## src/rtl/qeciphy_lb_pkg.sv

```systemverilog
// Shared definitions for the QECIPHY far-end loopback responder:
// the link-up status code and the responder state encoding.
package qeciphy_lb_pkg;

    localparam int STATUS_W = 4;
    localparam logic [STATUS_W-1:0] LINK_UP = 4'b0100;

    typedef enum logic [1:0] {
        IDLE    = 2'd0,
        FORWARD = 2'd1,
        FLUSH   = 2'd2
    } lb_state_t;

endpackage

```

## src/rtl/qeciphy_lb_fifo.sv

```systemverilog
// First-word-fall-through FIFO with a wrap-bit pointer scheme and a synchronous flush.
// The head word is visible on dout whenever the FIFO is not empty and reads as zero otherwise.
module qeciphy_lb_fifo #(
    parameter int DATA_W = 64,
    parameter int DEPTH  = 16
) (
    input  logic                     ACLK,
    input  logic                     ARST,
    input  logic                     push,
    input  logic                     pop,
    input  logic                     flush,
    input  logic [DATA_W-1:0]        din,
    output logic [DATA_W-1:0]        dout,
    output logic                     full,
    output logic                     empty,
    output logic [$clog2(DEPTH):0]   count
);

    localparam int AW = $clog2(DEPTH);

    logic [AW:0]       wr_ptr;
    logic [AW:0]       rd_ptr;
    logic [DATA_W-1:0] mem [DEPTH];

    always_ff @(posedge ACLK or posedge ARST) begin
        if (ARST) begin
            wr_ptr <= '0;
            rd_ptr <= '0;
        end else if (flush) begin
            wr_ptr <= '0;
            rd_ptr <= '0;
        end else begin
            if (push) wr_ptr <= wr_ptr + (AW+1)'(1);
            if (pop)  rd_ptr <= rd_ptr + (AW+1)'(1);
        end
    end

    // Storage needs no reset; a push into a full FIFO with a pop overwrites the slot being read out.
    always_ff @(posedge ACLK) begin
        if (push && !flush) mem[wr_ptr[AW-1:0]] <= din;
    end

    assign empty = (wr_ptr == rd_ptr);
    assign full  = (wr_ptr[AW-1:0] == rd_ptr[AW-1:0]) && (wr_ptr[AW] != rd_ptr[AW]);
    assign count = wr_ptr - rd_ptr;
    assign dout  = empty ? '0 : mem[rd_ptr[AW-1:0]];

endmodule

```

## src/rtl/qeciphy_loopback_responder.sv

```systemverilog
// Far-end QECIPHY loopback: buffers every received word and retransmits it unchanged,
// absorbing TX back-pressure in a FIFO and recording any words lost to overflow.
module qeciphy_loopback_responder
    import qeciphy_lb_pkg::*;
#(
    parameter int DATA_W = 64,
    parameter int DEPTH  = 16,
    parameter int CNT_W  = 32
) (
    input  logic                    ACLK,
    input  logic                    ARST,
    input  logic                    ENABLE,
    input  logic [STATUS_W-1:0]     STATUS,
    input  logic [DATA_W-1:0]       RX_TDATA,
    input  logic                    RX_TVALID,
    output logic [DATA_W-1:0]       TX_TDATA,
    output logic                    TX_TVALID,
    input  logic                    TX_TREADY,
    output logic                    OVERFLOW,
    output logic [15:0]             DROP_COUNT,
    output logic [CNT_W-1:0]        FWD_COUNT,
    output logic [$clog2(DEPTH):0]  FILL
);

    lb_state_t state;
    lb_state_t state_next;

    logic link_ok;
    logic forwarding;
    logic full;
    logic empty;
    logic push;
    logic pop;
    logic drop;
    logic flush;

    assign link_ok    = ENABLE && (STATUS == LINK_UP);
    assign forwarding = (state == FORWARD);

    // RX has no ready, so a word arriving at a full FIFO is lost unless a pop frees a slot this cycle.
    assign pop   = forwarding && !empty && TX_TREADY;
    assign push  = forwarding && RX_TVALID && (!full || pop);
    assign drop  = forwarding && RX_TVALID && full && !pop;
    assign flush = (state == FLUSH);

    assign TX_TVALID = forwarding && !empty;

    always_ff @(posedge ACLK or posedge ARST) begin
        if (ARST) state <= IDLE;
        else      state <= state_next;
    end

    always_comb begin
        state_next = state;
        case (state)
            IDLE:    if (link_ok)  state_next = FORWARD;
            FORWARD: if (!link_ok) state_next = FLUSH;
            FLUSH:                 state_next = IDLE;
            default:               state_next = IDLE;
        endcase
    end

    // Loss indicators survive link drops so the near end can still read them after recovery.
    always_ff @(posedge ACLK or posedge ARST) begin
        if (ARST) begin
            OVERFLOW   <= 1'b0;
            DROP_COUNT <= '0;
        end else if (drop) begin
            OVERFLOW <= 1'b1;
            if (DROP_COUNT != 16'hFFFF) DROP_COUNT <= DROP_COUNT + 16'd1;
        end
    end

    always_ff @(posedge ACLK or posedge ARST) begin
        if (ARST)     FWD_COUNT <= '0;
        else if (pop) FWD_COUNT <= FWD_COUNT + CNT_W'(1);
    end

    qeciphy_lb_fifo #(
        .DATA_W(DATA_W),
        .DEPTH (DEPTH)
    ) u_fifo (
        .ACLK  (ACLK),
        .ARST  (ARST),
        .push  (push),
        .pop   (pop),
        .flush (flush),
        .din   (RX_TDATA),
        .dout  (TX_TDATA),
        .full  (full),
        .empty (empty),
        .count (FILL)
    );

endmodule

```

## config.mk

```make
export PLATFORM = ihp-sg13g2
export DESIGN_NAME = qeciphy_loopback_responder
export DESIGN_NICKNAME = d
export VERILOG_FILES = /design/src/rtl/qeciphy_lb_pkg.sv /design/src/rtl/qeciphy_lb_fifo.sv /design/src/rtl/qeciphy_loopback_responder.sv
export SDC_FILE = /design/constraint.sdc
export NUM_CORES = 1
export LEC_CHECK = 0
export ABC_AREA = 1
export BUFFER_PORTS_ARGS = -buffer_cell sg13g2_buf_2
export CAP_MARGIN = 20
export CORE_MARGIN = 22
export CORE_UTILIZATION = 34
export DETAILED_ROUTE_END_ITERATION = 10
export PLACE_DENSITY_LB_ADDON = 0.3
export REMOVE_ABC_BUFFERS = 1
export SLEW_MARGIN = 15
export SYNTH_ARGS = -nofsm -noshare
export SYNTH_HDL_FRONTEND = slang
export SYNTH_HIERARCHICAL = 1
export SYNTH_SLANG_ARGS = --single-unit
```

## constraint.sdc

```tcl
create_clock -name ACLK -period 1.75 [get_ports ACLK]
set_input_delay 0.175 -clock ACLK [delete_from_list [all_inputs] [get_ports ACLK]]
set_output_delay 0.175 -clock ACLK [all_outputs]
set_load 0.01 [all_outputs]
```

==> Yosys cells after proc, flatten, opt, wreduce, memory -nomap -nowiden <==
Memories as Yosys holds them, arrays and structs flattened.
Index checks and enable logic that the tools add are counted.
{ "totals": {"reg_bits": 61, "ramBits": 1024, "input_bits": 73, "out_inout_bits": 119, "word_cells": 50, "mem_count": 1} }
{ "op_classes": {"n_addsub": 5, "n_eq_ne": 9, "mux": 10, "n_reduce_logical": 19} }
{ "memory_table": {"columns": ["memory", "depth", "width", "rd", "rd_ports_with_merged_regs", "write_ports", "line_no", "source"], "rows": [
  ["u_fifo.mem", 16, 64, 1, 0, 1, "qeciphy_lb_fifo.sv:23", "logic [DATA_W-1:0] mem [DEPTH];"]
]} }
{ "op_table": {"columns": ["operator", "count"], "rows": [
  ["64-bit two-way mux", 1],
  ["32-bit by 1-bit adder with 32-bit output, second input constant", 1],
  ["5-bit two-way mux", 4],
  ["16-bit by 1-bit adder with 16-bit output, second input constant", 1],
  ["16-bit != test, second input constant", 1],
  ["5-bit by 1-bit adder with 5-bit output, second input constant", 2],
  ["1-bit logical AND", 9],
  ["5-bit equality test", 1],
  ["5-bit subtractor", 1],
  ["4-bit by 3-bit equality test with 1-bit output, second input constant", 1],
  ["4-bit equality test", 1],
  ["1-bit logical NOT", 4],
  ["2-bit two-way mux", 2],
  ["2-bit != test, second input constant", 2],
  ["2-bit case mux with 2 select lines", 1],
  ["2-bit AND reduction", 2],
  ["2-bit nonzero test", 2],
  ["2-bit by 1-bit equality test with 1-bit output, second input constant", 1],
  ["2-bit equality test, second input constant", 1],
  ["2-bit logical NOT", 1],
  ["1-bit two-way mux", 2],
  ["1-bit logical OR", 1],
  ["1-bit != test", 1]
]} }

==> Logic depth before layout (Yosys ltp) <==
Gate-level depths: netlist (run 1).
{ "depth": {"word_depth": 9, "depth_mapped": 21} }

==> By module <==
The synthesis (run 1) kept the hierarchy.
{ "modules_own_cells": {"columns": ["module", "n_inst", "cells_per_inst", "area_per_inst_um2", "seq_area_each_um2"], "rows": [
  ["qeciphy_lb_fifo", 1, 5757, 95651.4, 50654.4],
  ["qeciphy_loopback_responder", 1, 253, 4427.1, 2498.4]
]} }

==> Least setup slack after synthesis (run 1) <==
No wires, ideal clock.
{ "synth_path": {"path_kind": "register to register", "startpoint": "reg u_fifo.wr_ptr[3]", "endpoint": "mem u_fifo.mem[1][10]", "arrival_ns": 1.813, "t_required_ns": 1.622, "slack_ns": -0.192, "stages_incl_launch_ff": 21, "period_less_slack_ns": 1.942, "path_cell_list": "dfrbpq_1 -> buf_8 -> inv_2 -> nor2_1 -> nor2_2 -> nand4_1 -> nor2_2 -> buf_4 -> nor2_2 -> nand2_1 -> buf_1 -> a21oi_1 -> inv_2 -> nor2_2 -> inv_4 -> nor3_2 -> nand2_2 -> buf_8 -> buf_16 -> buf_16 -> o21ai_1"} }
{ "synth_via": {"elab_chain_len": 9} }
{ "synth_rtl": {"columns": ["item", "line_no", "source"], "rows": [
  ["start: declaration", "qeciphy_lb_fifo.sv:21", "logic [AW:0] wr_ptr;"],
  ["start signal: assignment", "qeciphy_lb_fifo.sv:33", "if (push) wr_ptr <= wr_ptr + (AW+1)'(1);"],
  ["5-bit equality test", "qeciphy_lb_fifo.sv:43", "assign empty = (wr_ptr == rd_ptr);"],
  ["via empty", "qeciphy_loopback_responder.sv:31", "logic empty;"],
  ["1-bit logical NOT", null, null],
  ["1-bit logical AND", null, null],
  ["via TX_TVALID", "qeciphy_loopback_responder.sv:17", "output logic TX_TVALID,"],
  ["1-bit logical AND", "qeciphy_loopback_responder.sv:41", "assign pop = forwarding && !empty && TX_TREADY;"],
  ["1-bit logical OR", "qeciphy_loopback_responder.sv:42", "assign push = forwarding && RX_TVALID && (!full || pop);"],
  ["1-bit logical AND", "qeciphy_loopback_responder.sv:42", null],
  ["via push", "qeciphy_loopback_responder.sv:32", "logic push;"],
  ["1-bit logical AND", "qeciphy_lb_fifo.sv:40", "if (push && !flush) mem[wr_ptr[AW-1:0]] <= din;"],
  ["1-bit two-way mux", "qeciphy_lb_fifo.sv:40", null],
  ["1-bit two-way mux (not written as such)", "qeciphy_lb_fifo.sv:40", null],
  ["end: declaration", "qeciphy_lb_fifo.sv:23", null]
]} }
The timed path passes the listed nets, and every way through them passes these cells.

==> Worst setup path in the final report (run 1) <==
{ "layout_path": {"startpoint": "reg u_fifo.wr_ptr[1]", "endpoint": "mem u_fifo.mem[6][42]"} }
{ "layout_via": {"elab_chain_len": 9} }
{ "layout_rtl": {"columns": ["item", "line_no"], "rows": [
  ["5-bit equality test", "qeciphy_lb_fifo.sv:43"],
  ["via empty", "qeciphy_loopback_responder.sv:31"],
  ["1-bit logical NOT", "qeciphy_loopback_responder.sv:41"],
  ["1-bit logical AND (2 in a row)", "qeciphy_loopback_responder.sv:41"],
  ["1-bit logical OR", "qeciphy_loopback_responder.sv:42"],
  ["1-bit logical AND", "qeciphy_loopback_responder.sv:42"],
  ["via push", "qeciphy_loopback_responder.sv:32"],
  ["1-bit logical AND", "qeciphy_lb_fifo.sv:40"],
  ["1-bit two-way mux", "qeciphy_lb_fifo.sv:40"],
  ["1-bit two-way mux (not written as such)", "qeciphy_lb_fifo.sv:40"]
]} }
The timed path passes the listed nets, and every way through them passes these cells.

==> reports/summary.md, run 1 <==
• flop2flop setup slack: -0.22 ns
• Achievable Freq: 506.5 MHz
• Setup violations, final: 1,106
• number of fill cells: 17.21k
• count of standard-cell rows: 143
• worst setup path endpoint: u_fifo/mem[6][42]
• data arrival time of the critical path: 2.27 ns
• nets@finish: 8,171
• final setup skew: 0.01921 ns
• sum of routed wire length over all layers: 225,400 um
• via count of the first global-routing pass: 45.61k
• share of cells above drive strength 1: 0.1958
• total of warnings raised by yosys: 4
• final max-slew violation count: 0
• clock insertion delay at the later pin of the skew report: 0.44 ns
• number of levels the H-tree was split into: 5
• total die area: 344,000 um2
• fraction of the yosys area taken by sequential cells: 0.5311
• final critical-path required period: 1.974 ns
• post-synthesis to final-layout area growth: 32.34%
• Worst Path Max Fanout: 8
• num ports: 192
• distinct cell type count of the synthesized netlist: 30
• initial DRC count: 1,796
• Setup TNS: -126.64 ns
• number of instances in the placed design: 7,741
• cell count after synthesis: 6,010
• result of the run: complete, but fails checks
• unrepaired setup endpoints after global routing: yes
• initial antenna violation count: 0
• Post-DRT Antenna Nets: 0
• wire length of the first global-routing pass: 333,400 um
• crit start category: flip-flop
• PnR worst setup slack: -0.2243 ns
• Root Buffer Master: buf_16
• VDD IR max: 25.82 mV
• number of buffers inserted during clock tree synthesis: 185
• routability cong.: 0.4875
• flip-flop and latch count after synthesis: 1,085
• hold violation total from the final report: 0
• Remaining DRCs: 0
• startpoint of the most critical setup path: u_fifo/wr_ptr[1]
• worst setup slack before clock tree synthesis: -0.5256 ns
• area inside the core boundary: 293,200 um2
• mapped cell area: 100,100 um2
• WS Path Type: reg -> reg
• slew at the pin closest to its max-slew limit: 0.3616 ns
• clock sinks: 1,085
• final cell utilization of the core: 0.4517
• TritonCTS clock tree: done
• Die W: 586.5 um
• vias: 44.68k
• fin crit share: 1.128
• non-filler instance count after layout: 8,105
• kind of path behind the tightest hold check: in -> reg
• Pwr per Cell Area: 480.8 nW/um2
• clk buf depth: 4
• number of max-fanout violations in the final report: 1
• via-per-instance ratio: 5.513
• starting density of the core: 0.3413
• required time reported for the critical path endpoint: 2.05 ns
• clock-pin slew reported for the worst setup and hold paths after clock tree synthesis: 0.03 ns
• number of antenna repair diodes: 0
• post-route cell area: 132,400 um2
• Port Buffers: 191
• Max-Cap Viols: 0
• instance area after placement: 113,100 um2
• average footprint of a synthesized cell: 16.65 um2
• number of tap instances: 0
• post-detailed-route wirelength per cell: 27.81 um
• DP Wirelength: 168,500 um
• GR Util All Layers: 0.08194
• CP Capture Type: flip-flop
• aggregate global routing overflow: 0
• number of cells traversed by the worst register-to-register path: 20
• maximum number of pins on one net before global-route repair: 17
• worst reg2reg path startpoint: u_fifo/wr_ptr[1]
• Static Leakage: 11,050 nW
• slew margin rel.: 0.8558
• violated checks: fanout limit, setup timing
• end of the worst register-to-register path: u_fifo/mem[6][42]
• DIE HEIGHT: 586.5 um
• Initial DRT Pass Iterations: 7
synth_stat cells:
master,n,share of area
nor3_2,7,0.0011
buf_1,103,0.0075
buf_4,102,0.015
inv_1,340,0.018
buf_2,110,0.010
nand2_2,260,0.028
nor2_2,7,0.00076
nor4_1,2,0.00022
o21ai_1,1049,0.095
dfrbpq_1,1085,0.53
nor2b_2,7,0.00089
xnor2_1,33,0.0048
buf_16,93,0.042
buf_8,106,0.025
a22oi_1,3,0.00033
a21o_1,1,0.00013
nand2_1,1365,0.099
a21oi_1,414,0.038
and2_1,4,0.00036
tiehi,1,0.000073
xor2_1,12,0.0017
nand3_1,528,0.048
nand4_1,5,0.00054
inv_4,3,0.00033
inv_2,6,0.00044
nor2b_1,22,0.0020
and3_1,1,0.00013
nand2b_1,251,0.023
nor3_1,8,0.00073
nor2_1,82,0.0059
layout make-up:
class	count	area [um2]	share of cell area
sequential	1085	53160	0.4014
multi-input combinational	4061	35910	0.2711
timing repair buffer	1392	25210	0.1903
clock buffer	194	8778	0.06628
tie	1024	7432	0.05611
inverter	349	1950	0.01473
repair_timing:
item,4_1_cts,5_1_grt
setup endpoints to repair,1111,1127
hold buffers,57,0
pin swaps,126,74
resized for setup,468,481
hold endpoints to repair,188,0
setup buffers,47,76
gates cloned,0,0
routing by layer:
metal / wire length (um) / global-route usage
Metal2: 117000 / 0.1891
Metal4: 3939 / 0.0003339
Metal5: 7 / 0
Metal3: 104500 / 0.1422
worst max-delay path, cell delays in order, from the launching register on:
cell and delay [ns]:
dfrbpq_2 0.19, inv_4 0.04, nand2_2 0.06, nor2b_2 0.10, nand4_1 0.06, nor2_2 0.06
buf_8 0.08, nor2_2 0.06, nand2_2 0.07, a21oi_2 0.14, inv_2 0.06, nor2_2 0.08
inv_4 0.06, nor3_2 0.11, buf_8 0.11, nand2_2 0.10, buf_16 0.14, buf_1 0.08
buf_4 0.08, buf_8 0.08, o21ai_1 0.09
state kept, by name (all words and copies together) (netlist names):
| signal | cells |
|---|---|
| u_fifo/mem | 1024 |
| state | 2 |
| u_fifo/wr_ptr | 5 |
| u_fifo/rd_ptr | 5 |
| FWD_COUNT | 32 |
| DROP_COUNT | 16 |
| OVERFLOW | 1 |
power by group:
group / switching [mW] / internal [mW]
Sequential: 0.150 / 34.2
Clock: 8.03 / 16.1
Combinational: 3.09 / 2.12
Total: 11.3 / 52.4
worst min-delay path by stage:
stage	from	end	depth (start not counted)
floorplan	u_fifo/mem[0][0]	u_fifo/mem[0][0]	2
global placement	u_fifo/mem[12][51]	u_fifo/mem[12][51]	2
detailed placement	u_fifo/mem[4][37]	u_fifo/mem[4][37]	2
CTS	RX_TDATA[24]	u_fifo/mem[14][24]	3
global route	RX_TDATA[13]	u_fifo/mem[6][13]	3
finish	RX_TDATA[24]	u_fifo/mem[9][24]	3
cell families (layout without fill, tap and decap cells):
| family | after synthesis | after routing | share of synthesized area |
|---|---|---|---|
| simple gates | 2549 | 2549 | 0.2106 |
| flops | 1085 | 1085 | 0.5311 |
| other cells | 1 | 1024 | 0.00007252 |
| buf+inv | 863 | 1935 | 0.1186 |
| compound gates | 1467 | 1467 | 0.1331 |
| xor+xnor | 45 | 45 | 0.006527 |
per-stage QoR:
step	hold WS, ns	total power [mW]
floorplan	0.2657	37.55
finish	0.08417	63.68
global placement	0.2735	39.06
CTS	0.0004471	63.81
detailed placement	0.2773	39.08
global route	0.02814	65.48
cell usage in the layout, fill, tap and decap left out, types with 69 or more instances in the layout:
| cell | synthesis | routed |
|---|---|---|
| nand2_2 | 260 | 354 |
| buf_1 | 103 | 431 |
| nand2_1 | 1365 | 1271 |
| nor2_1 | 82 | 69 |
| buf_2 | 110 | 307 |
| buf_16 | 93 | 441 |
| o21ai_1 | 1049 | 1049 |
| buf_8 | 106 | 227 |
| a21oi_2 | 0 | 83 |
| dfrbpq_1 | 1085 | 1080 |
| tiehi | 1 | 1024 |
| inv_1 | 340 | 339 |
| a21oi_1 | 414 | 331 |
| nand3_1 | 528 | 528 |
| nand2b_1 | 251 | 251 |
| buf_4 | 102 | 123 |
Power figures use the tool's default switching activity.
==> inputs of run 2 (changes only) <==
--- a/config.mk
+++ b/config.mk
@@ -9,7 +9,7 @@
 export BUFFER_PORTS_ARGS = -buffer_cell sg13g2_buf_2
 export CAP_MARGIN = 20
 export CORE_MARGIN = 22
-export CORE_UTILIZATION = 34
+export CORE_UTILIZATION = 40
 export DETAILED_ROUTE_END_ITERATION = 10
 export PLACE_DENSITY_LB_ADDON = 0.3
 export REMOVE_ABC_BUFFERS = 1
==> run 2 against run 1 <==
Against the previous run:
- the flow still finishes with violations (fanout limit, setup timing)
- design area increased by 0.18%
- routed wire length increased by 0.17%
- maximum frequency rose by 1.3%
- combinational power grew 5.8%
- flip-flop and latch count stayed put
- critical endpoint is now u_fifo/mem[1][26]
- utilization up 8.0 points
- via count up 1.4%
- hold slack better by 0.010 ns
- largest cell class unchanged
- clock power about the same
- final cell count shrank 0.28%
- global-route usage rose by 1.3 points
- critical path type unchanged
- clock-buffer cell count is the same
==> reports/summary.md, run 2 (synthesis results as in run 1) <==
• clk buf depth: 4
• hold-critical path endpoint: u_fifo/mem[2][51]
• number of antenna repair diodes: 0
• startpoint of the lowest-slack hold path: RX_TDATA[51]
• count of standard-cell rows: 132
• Final Hold Slack: 0.09448 ns
• violated checks: fanout limit, setup timing
• most common cell after layout, fill and taps aside: nand2_1
• aggregate global routing overflow: 0
• DP Wirelength: 166,900 um
• Port Buffers: 191
• number of tap instances: 0
• Pwr per Cell Area: 481.8 nW/um2
• unrepaired setup endpoints after global routing: yes
• most frequent cell on the critical path: buf_8
• total die area: 296,100 um2
• final critical-path required period: 1.950 ns
• WS Path Type: reg -> reg
• Initial DRT Pass Iterations: 5
• final max-slew violation count: 0
• TritonCTS clock tree: done
• flip-flop count of the largest register after layout: 1,024
• end of the worst register-to-register path: u_fifo/mem[1][26]
• via count of the first global-routing pass: 46.15k
• Remaining DRCs: 0
• initial DRC count: 2,097
• required time reported for the critical path endpoint: 2.03 ns
• Worst Path Max Fanout: 8
• maximum number of pins on one net before global-route repair: 17
• Critical Path, Cell by Cell: buf_1 -> xnor2_1 -> nand4_1 -> nor2_2 -> buf_8 -> nor2_2 -> nand2_2 -> a21oi_2 -> inv_2 -> nor2_2 -> inv_4 -> nor3_2 -> buf_8 -> nand2_2 -> buf_8 -> buf_8 -> buf_4 -> o21ai_1
• final setup skew: 0.01099 ns
• number of levels the H-tree was split into: 5
• number of buffers inserted during clock tree synthesis: 185
• instance area after placement: 113,500 um2
• result of the run: complete, but fails checks
• CP Capture Type: flip-flop
• clock insertion delay at the later pin of the skew report: 0.42 ns
• kind of path behind the tightest hold check: in -> reg
• routability cong.: 0.4976
• most used cells in the layout excluding fill and tap cells: 1,243 x nand2_1, 1,081 x dfrbpq_1, 1,049 x o21ai_1
• hold violation total from the final report: 0
• largest delay contributor family on the critical path: buffers and inverters
• sum of routed wire length over all layers: 225,700 um
• Root Buffer Master: buf_16
• Slowest-stage cell, CP: dfrbpq_2
• post-synthesis to final-layout area growth: 32.58%
• number of cells traversed by the worst hold path: 3
• clock-pin slew reported for the worst setup and hold paths after clock tree synthesis: 0.02 ns
• vias: 45.30k
• data arrival time of the critical path: 2.23 ns
• post-route cell area: 132,700 um2
• flop2flop setup slack: -0.20 ns
• nets@finish: 8,148
• Setup violations, final: 1,088
• slew at the pin closest to its max-slew limit: 0.3033 ns
• Achievable Freq: 512.8 MHz
• number of fill cells: 13.48k
• Static Leakage: 8364 nW
• starting density of the core: 0.4014
• largest stage delay on the critical path: 0.19 ns
• number of cells traversed by the worst register-to-register path: 18
• share of cells above drive strength 1: 0.2089
• Die W: 544.2 um
• number of max-fanout violations in the final report: 1
• num ports: 192
• PnR worst setup slack: -0.1999 ns
• VDD IR max: 25.84 mV
• Max-Cap Viols: 0
• via-per-instance ratio: 5.605
• worst reg2reg path startpoint: u_fifo/rd_ptr[0]
• clock sinks: 1,085
• Post-DRT Antenna Nets: 0
• crit start category: flip-flop
• wire length of the first global-routing pass: 334,300 um
• fin crit share: 1.114
• initial antenna violation count: 0
• crit path buf inv count: 8
• slew margin rel.: 0.8790
• area inside the core boundary: 249,300 um2
• GR Util All Layers: 0.09496
• DIE HEIGHT: 544.2 um
• post-detailed-route wirelength per cell: 27.93 um
• Worst path depth: 18
run 2: changes by cell type in the layout (fill, tap and decap cells not counted), sizes merged:
cell / previous run / this run
buf: 1529 / 1502
dlygate4sd3: 57 / 61
run 2: metal layers:
metal / global-route usage / up-vias / routed length (um)
Metal5: 0 / - / 50
Metal3: 0.1650 / 840 / 104900
Metal1: - / 23660 / -
Metal2: 0.2181 / 20790 / 114700
Metal4: 0.001366 / 9 / 6064
run 2: area by class of cell:
class / count / area, um2 / share of cell area
timing repair buffer: 1369 / 25140 / 0.1895
sequential: 1085 / 53160 / 0.4007
tie: 1024 / 7432 / 0.05601
clock buffer: 194 / 8778 / 0.06616
inverter: 349 / 1950 / 0.01470
multi-input combinational: 4061 / 36220 / 0.2730
run 2: through the flow:
step	util	worst slack, ns	setup TNS (ns)	power (mW)	instances
after floorplan	-	-4.707	-4726.42	37.55	6519
after global placement	0.4553	-0.2182	-107.18	38.99	7728
after detailed placement	0.4553	-0.2055	-95.37	39.03	7729
after CTS	0.5112	-0.3311	-93.06	63.75	8013
after global routing	0.5322	-0.4300	-262.18	65.57	8082
final	0.5322	-0.1999	-106.25	63.93	8082
run 2: how the worst max path moves through the flow:
| stage | endpoint | startpoint | slack (ns) |
|---|---|---|---|
| 6_report | u_fifo/mem[1][26] | u_fifo/rd_ptr[0] | -0.20 |
| 5_1_grt | TX_TDATA[29] | u_fifo/rd_ptr[0] | -0.43 |
| 3_3_place_gp | u_fifo/mem[14][38] | u_fifo/rd_ptr[3] | -0.22 |
| 2_1_floorplan | TX_TDATA[63] | u_fifo/rd_ptr[0] | -4.71 |
| 3_5_place_dp | u_fifo/mem[14][38] | u_fifo/rd_ptr[3] | -0.21 |
| 4_1_cts | TX_TDATA[15] | u_fifo/rd_ptr[0] | -0.33 |
run 2: timing repair:
item                                     CTS  global route
setup buffers                             39            79
cloned                                     0             0
hold buffers                              61             0
pin swaps                                153           168
endpoints found under the setup margin  1056          1131
resized for setup                        527           456
endpoints found under the hold margin    188             0
run 2: worst min-delay path: stages:
cell     delay (ns)
buf_2          0.09
inv_1          0.13
o21ai_1        0.09
run 2: report_power, final:
part / switching [mW] / internal (mW)
registers: 0.157 / 34.2
clock network: 7.99 / 16.1
logic: 3.08 / 2.43
total: 11.2 / 52.7
==> inputs of run 3 (changes only) <==
--- a/config.mk
+++ b/config.mk
@@ -8,8 +8,10 @@
 export ABC_AREA = 1
 export BUFFER_PORTS_ARGS = -buffer_cell sg13g2_buf_2
 export CAP_MARGIN = 20
+export CELL_PAD_IN_SITES_DETAIL_PLACEMENT = 0
+export CELL_PAD_IN_SITES_GLOBAL_PLACEMENT = 2
 export CORE_MARGIN = 22
-export CORE_UTILIZATION = 40
+export CORE_UTILIZATION = 38
 export DETAILED_ROUTE_END_ITERATION = 10
 export PLACE_DENSITY_LB_ADDON = 0.3
 export REMOVE_ABC_BUFFERS = 1
==> run 3 against run 2 <==
Against the previous run:
- the flow still finishes with violations (fanout limit, setup timing)
- global-route usage barely moved
- via count down 2.9%
- combinational power increased by 4.2%
- flip-flop and latch count unchanged
- critical path depth is 2 higher
- maximum frequency fell by 0.69%
- total power up 0.60%
- critical endpoint is now u_fifo/mem[4][27]
- largest power group unchanged
==> reports/summary.md, run 3 (synthesis results as in run 1) <==
• most used cells in the layout excluding fill and tap cells: 1,294 x nand2_1, 1,082 x dfrbpq_1, 1,049 x o21ai_1
• instance area after placement: 113,400 um2
• crit start category: flip-flop
• clock sinks: 1,085
• Static Leakage: 9179 nW
• post-synthesis to final-layout area growth: 28.78%
• required time reported for the critical path endpoint: 2.04 ns
• area inside the core boundary: 261,600 um2
• number of fill cells: 15.22k
• Pwr per Cell Area: 499.0 nW/um2
• Switching Share: 0.1782
• count of standard-cell rows: 135
• PnR worst setup slack: -0.2134 ns
• Die W: 557.2 um
• final max-slew violation count: 0
• Initial DRT Pass Iterations: 4
• vias: 43.97k
• Final Hold Slack: 0.1042 ns
• result of the run: complete, but fails checks
• Gate power share: 0.089
• sum of routed wire length over all layers: 233,100 um
• DP Wirelength: 175,100 um
• number of cells traversed by the worst hold path: 3
• Setup violations, final: 951
• number of cells traversed by the worst register-to-register path: 20
• via-per-instance ratio: 5.476
• internal power: 52.85 mW
• starting density of the core: 0.3826
• initial DRC count: 1,682
• number of buffers inserted during clock tree synthesis: 185
• violated checks: fanout limit, setup timing
• final critical-path required period: 1.963 ns
• maximum number of pins on one net before global-route repair: 17
• non-filler instance count after layout: 8,030
• flip-flop count of the largest register after layout: 1,024
• number of instances in the placed design: 7,726
• VDD IR max: 25.27 mV
• wire length of the first global-routing pass: 344,800 um
• Post-DRT Antenna Nets: 0
• portion of total power attributed to the clock network: 0.377
• number of levels the H-tree was split into: 5
• via count of the first global-routing pass: 45.96k
• DIE HEIGHT: 557.2 um
• Max-Cap Viols: 0
• nets@finish: 8,096
• Achievable Freq: 509.3 MHz
• final setup skew: 0.01602 ns
• initial antenna violation count: 0
• number of antenna repair diodes: 0
• aggregate global routing overflow: 0
• routability cong.: 0.5052
• Root Buffer Master: buf_16
• post-route cell area: 128,900 um2
• clock-pin slew reported for the worst setup and hold paths after clock tree synthesis: 0.03 ns
• number of tap instances: 0
• slew margin rel.: 0.8558
• relative contribution of sequential cells to total power: 0.534
• Setup TNS: -75.36 ns
• post-detailed-route wirelength per cell: 29.03 um
• Power Total: 64.32 mW
• Port Buffers: 191
• hold violation total from the final report: 0
• CP Capture Type: flip-flop
• data arrival time of the critical path: 2.26 ns
• slew at the pin closest to its max-slew limit: 0.3616 ns
• share of cells above drive strength 1: 0.1980
• clk buf depth: 4
• Remaining DRCs: 0
• number of max-fanout violations in the final report: 1
• fin crit share: 1.122
• clock insertion delay at the later pin of the skew report: 0.43 ns
• WS Path Type: reg -> reg
• unrepaired setup endpoints after global routing: yes
• num ports: 192
• total die area: 310,500 um2
• Worst Path Max Fanout: 8
• kind of path behind the tightest hold check: in -> reg
• TritonCTS clock tree: done
• most common cell after layout, fill and taps aside: nand2_1
• reported net switching power: 11.46 mW
• GR Util All Layers: 0.09514
## run 3: changes by cell type in the layout (fill, tap and decap cells not counted), sizes merged
cell,delta
buf,-52
## run 3: final timing paths
| check | startpoint | to | slack [ns] |
|---|---|---|---|
| max reg2reg | u_fifo/rd_ptr[1] | u_fifo/mem[4][27] | -0.21 |
| min reg2reg | u_fifo/mem[12][36] | u_fifo/mem[12][36] | 0.28 |
| min | RX_TDATA[61] | u_fifo/mem[13][61] | 0.10 |
| min in group asynchronous | ARST | u_fifo/rd_ptr[1] | 0.40 |
| max in group asynchronous | ARST | DROP_COUNT[7] | 0.71 |
| max | u_fifo/rd_ptr[1] | u_fifo/mem[4][27] | -0.21 |
## run 3: area by class of cell
| cell class | count | area (um2) | area share |
|---|---|---|---|
| sequential | 1085 | 53160 | 0.4125 |
| multi-input combinational | 4061 | 35990 | 0.2793 |
| timing repair buffer | 1317 | 21560 | 0.1673 |
| clock buffer | 194 | 8778 | 0.06811 |
| tie | 1024 | 7432 | 0.05766 |
| inverter | 349 | 1956 | 0.01518 |
## run 3: stage by stage
step                      setup slack, ns    util
after floorplan                    -4.707       -
after global placement            -0.3468  0.4334
after detailed placement          -0.3160  0.4334
after CTS                         -0.3702  0.4869
after global routing              -0.3989  0.4927
final                             -0.2134  0.4927
## run 3: metal layers
layer | wire length, um | GRT usage
Metal4 | 3623 | 0.0009970
Metal5 | 74 | 0
Metal3 | 111000 | 0.1681
Metal2 | 118400 | 0.2153
## run 3: repair_timing
| item | in CTS | in global routing |
|---|---|---|
| setup buffers | 33 | 33 |
| endpoints found under the setup margin | 1079 | 1117 |
| endpoints found under the hold margin | 184 | 0 |
| hold buffers | 61 | 0 |
| pin swaps | 157 | 119 |
| resized for setup | 551 | 178 |
## run 3: worst max-delay path: stages (launching register included)
cell and delay, ns:
dfrbpq_2 0.20, buf_2 0.08, nand2_2 0.04, nor2b_2 0.11
nand4_1 0.17, buf_1 0.11, buf_1 0.07, nor2_2 0.07
a21oi_2 0.09, inv_2 0.04, nor2_2 0.04, inv_4 0.04
buf_1 0.07, nor3_2 0.05, buf_2 0.10, nand2_2 0.05
buf_4 0.14, buf_4 0.13, buf_4 0.12, nand2_1 0.05
o21ai_1 0.05
## run 3: power groups by stage
stage / clock, mW / sequential [mW] / combinational [mW]
floorplan: 0 / 34.7 / 2.86
global placement: 0 / 34.6 / 4.51
detailed placement: 0 / 34.6 / 4.52
CTS: 24.5 / 34.3 / 5.47
global route: 25.4 / 34.4 / 6.36
finish: 24.2 / 34.3 / 5.74
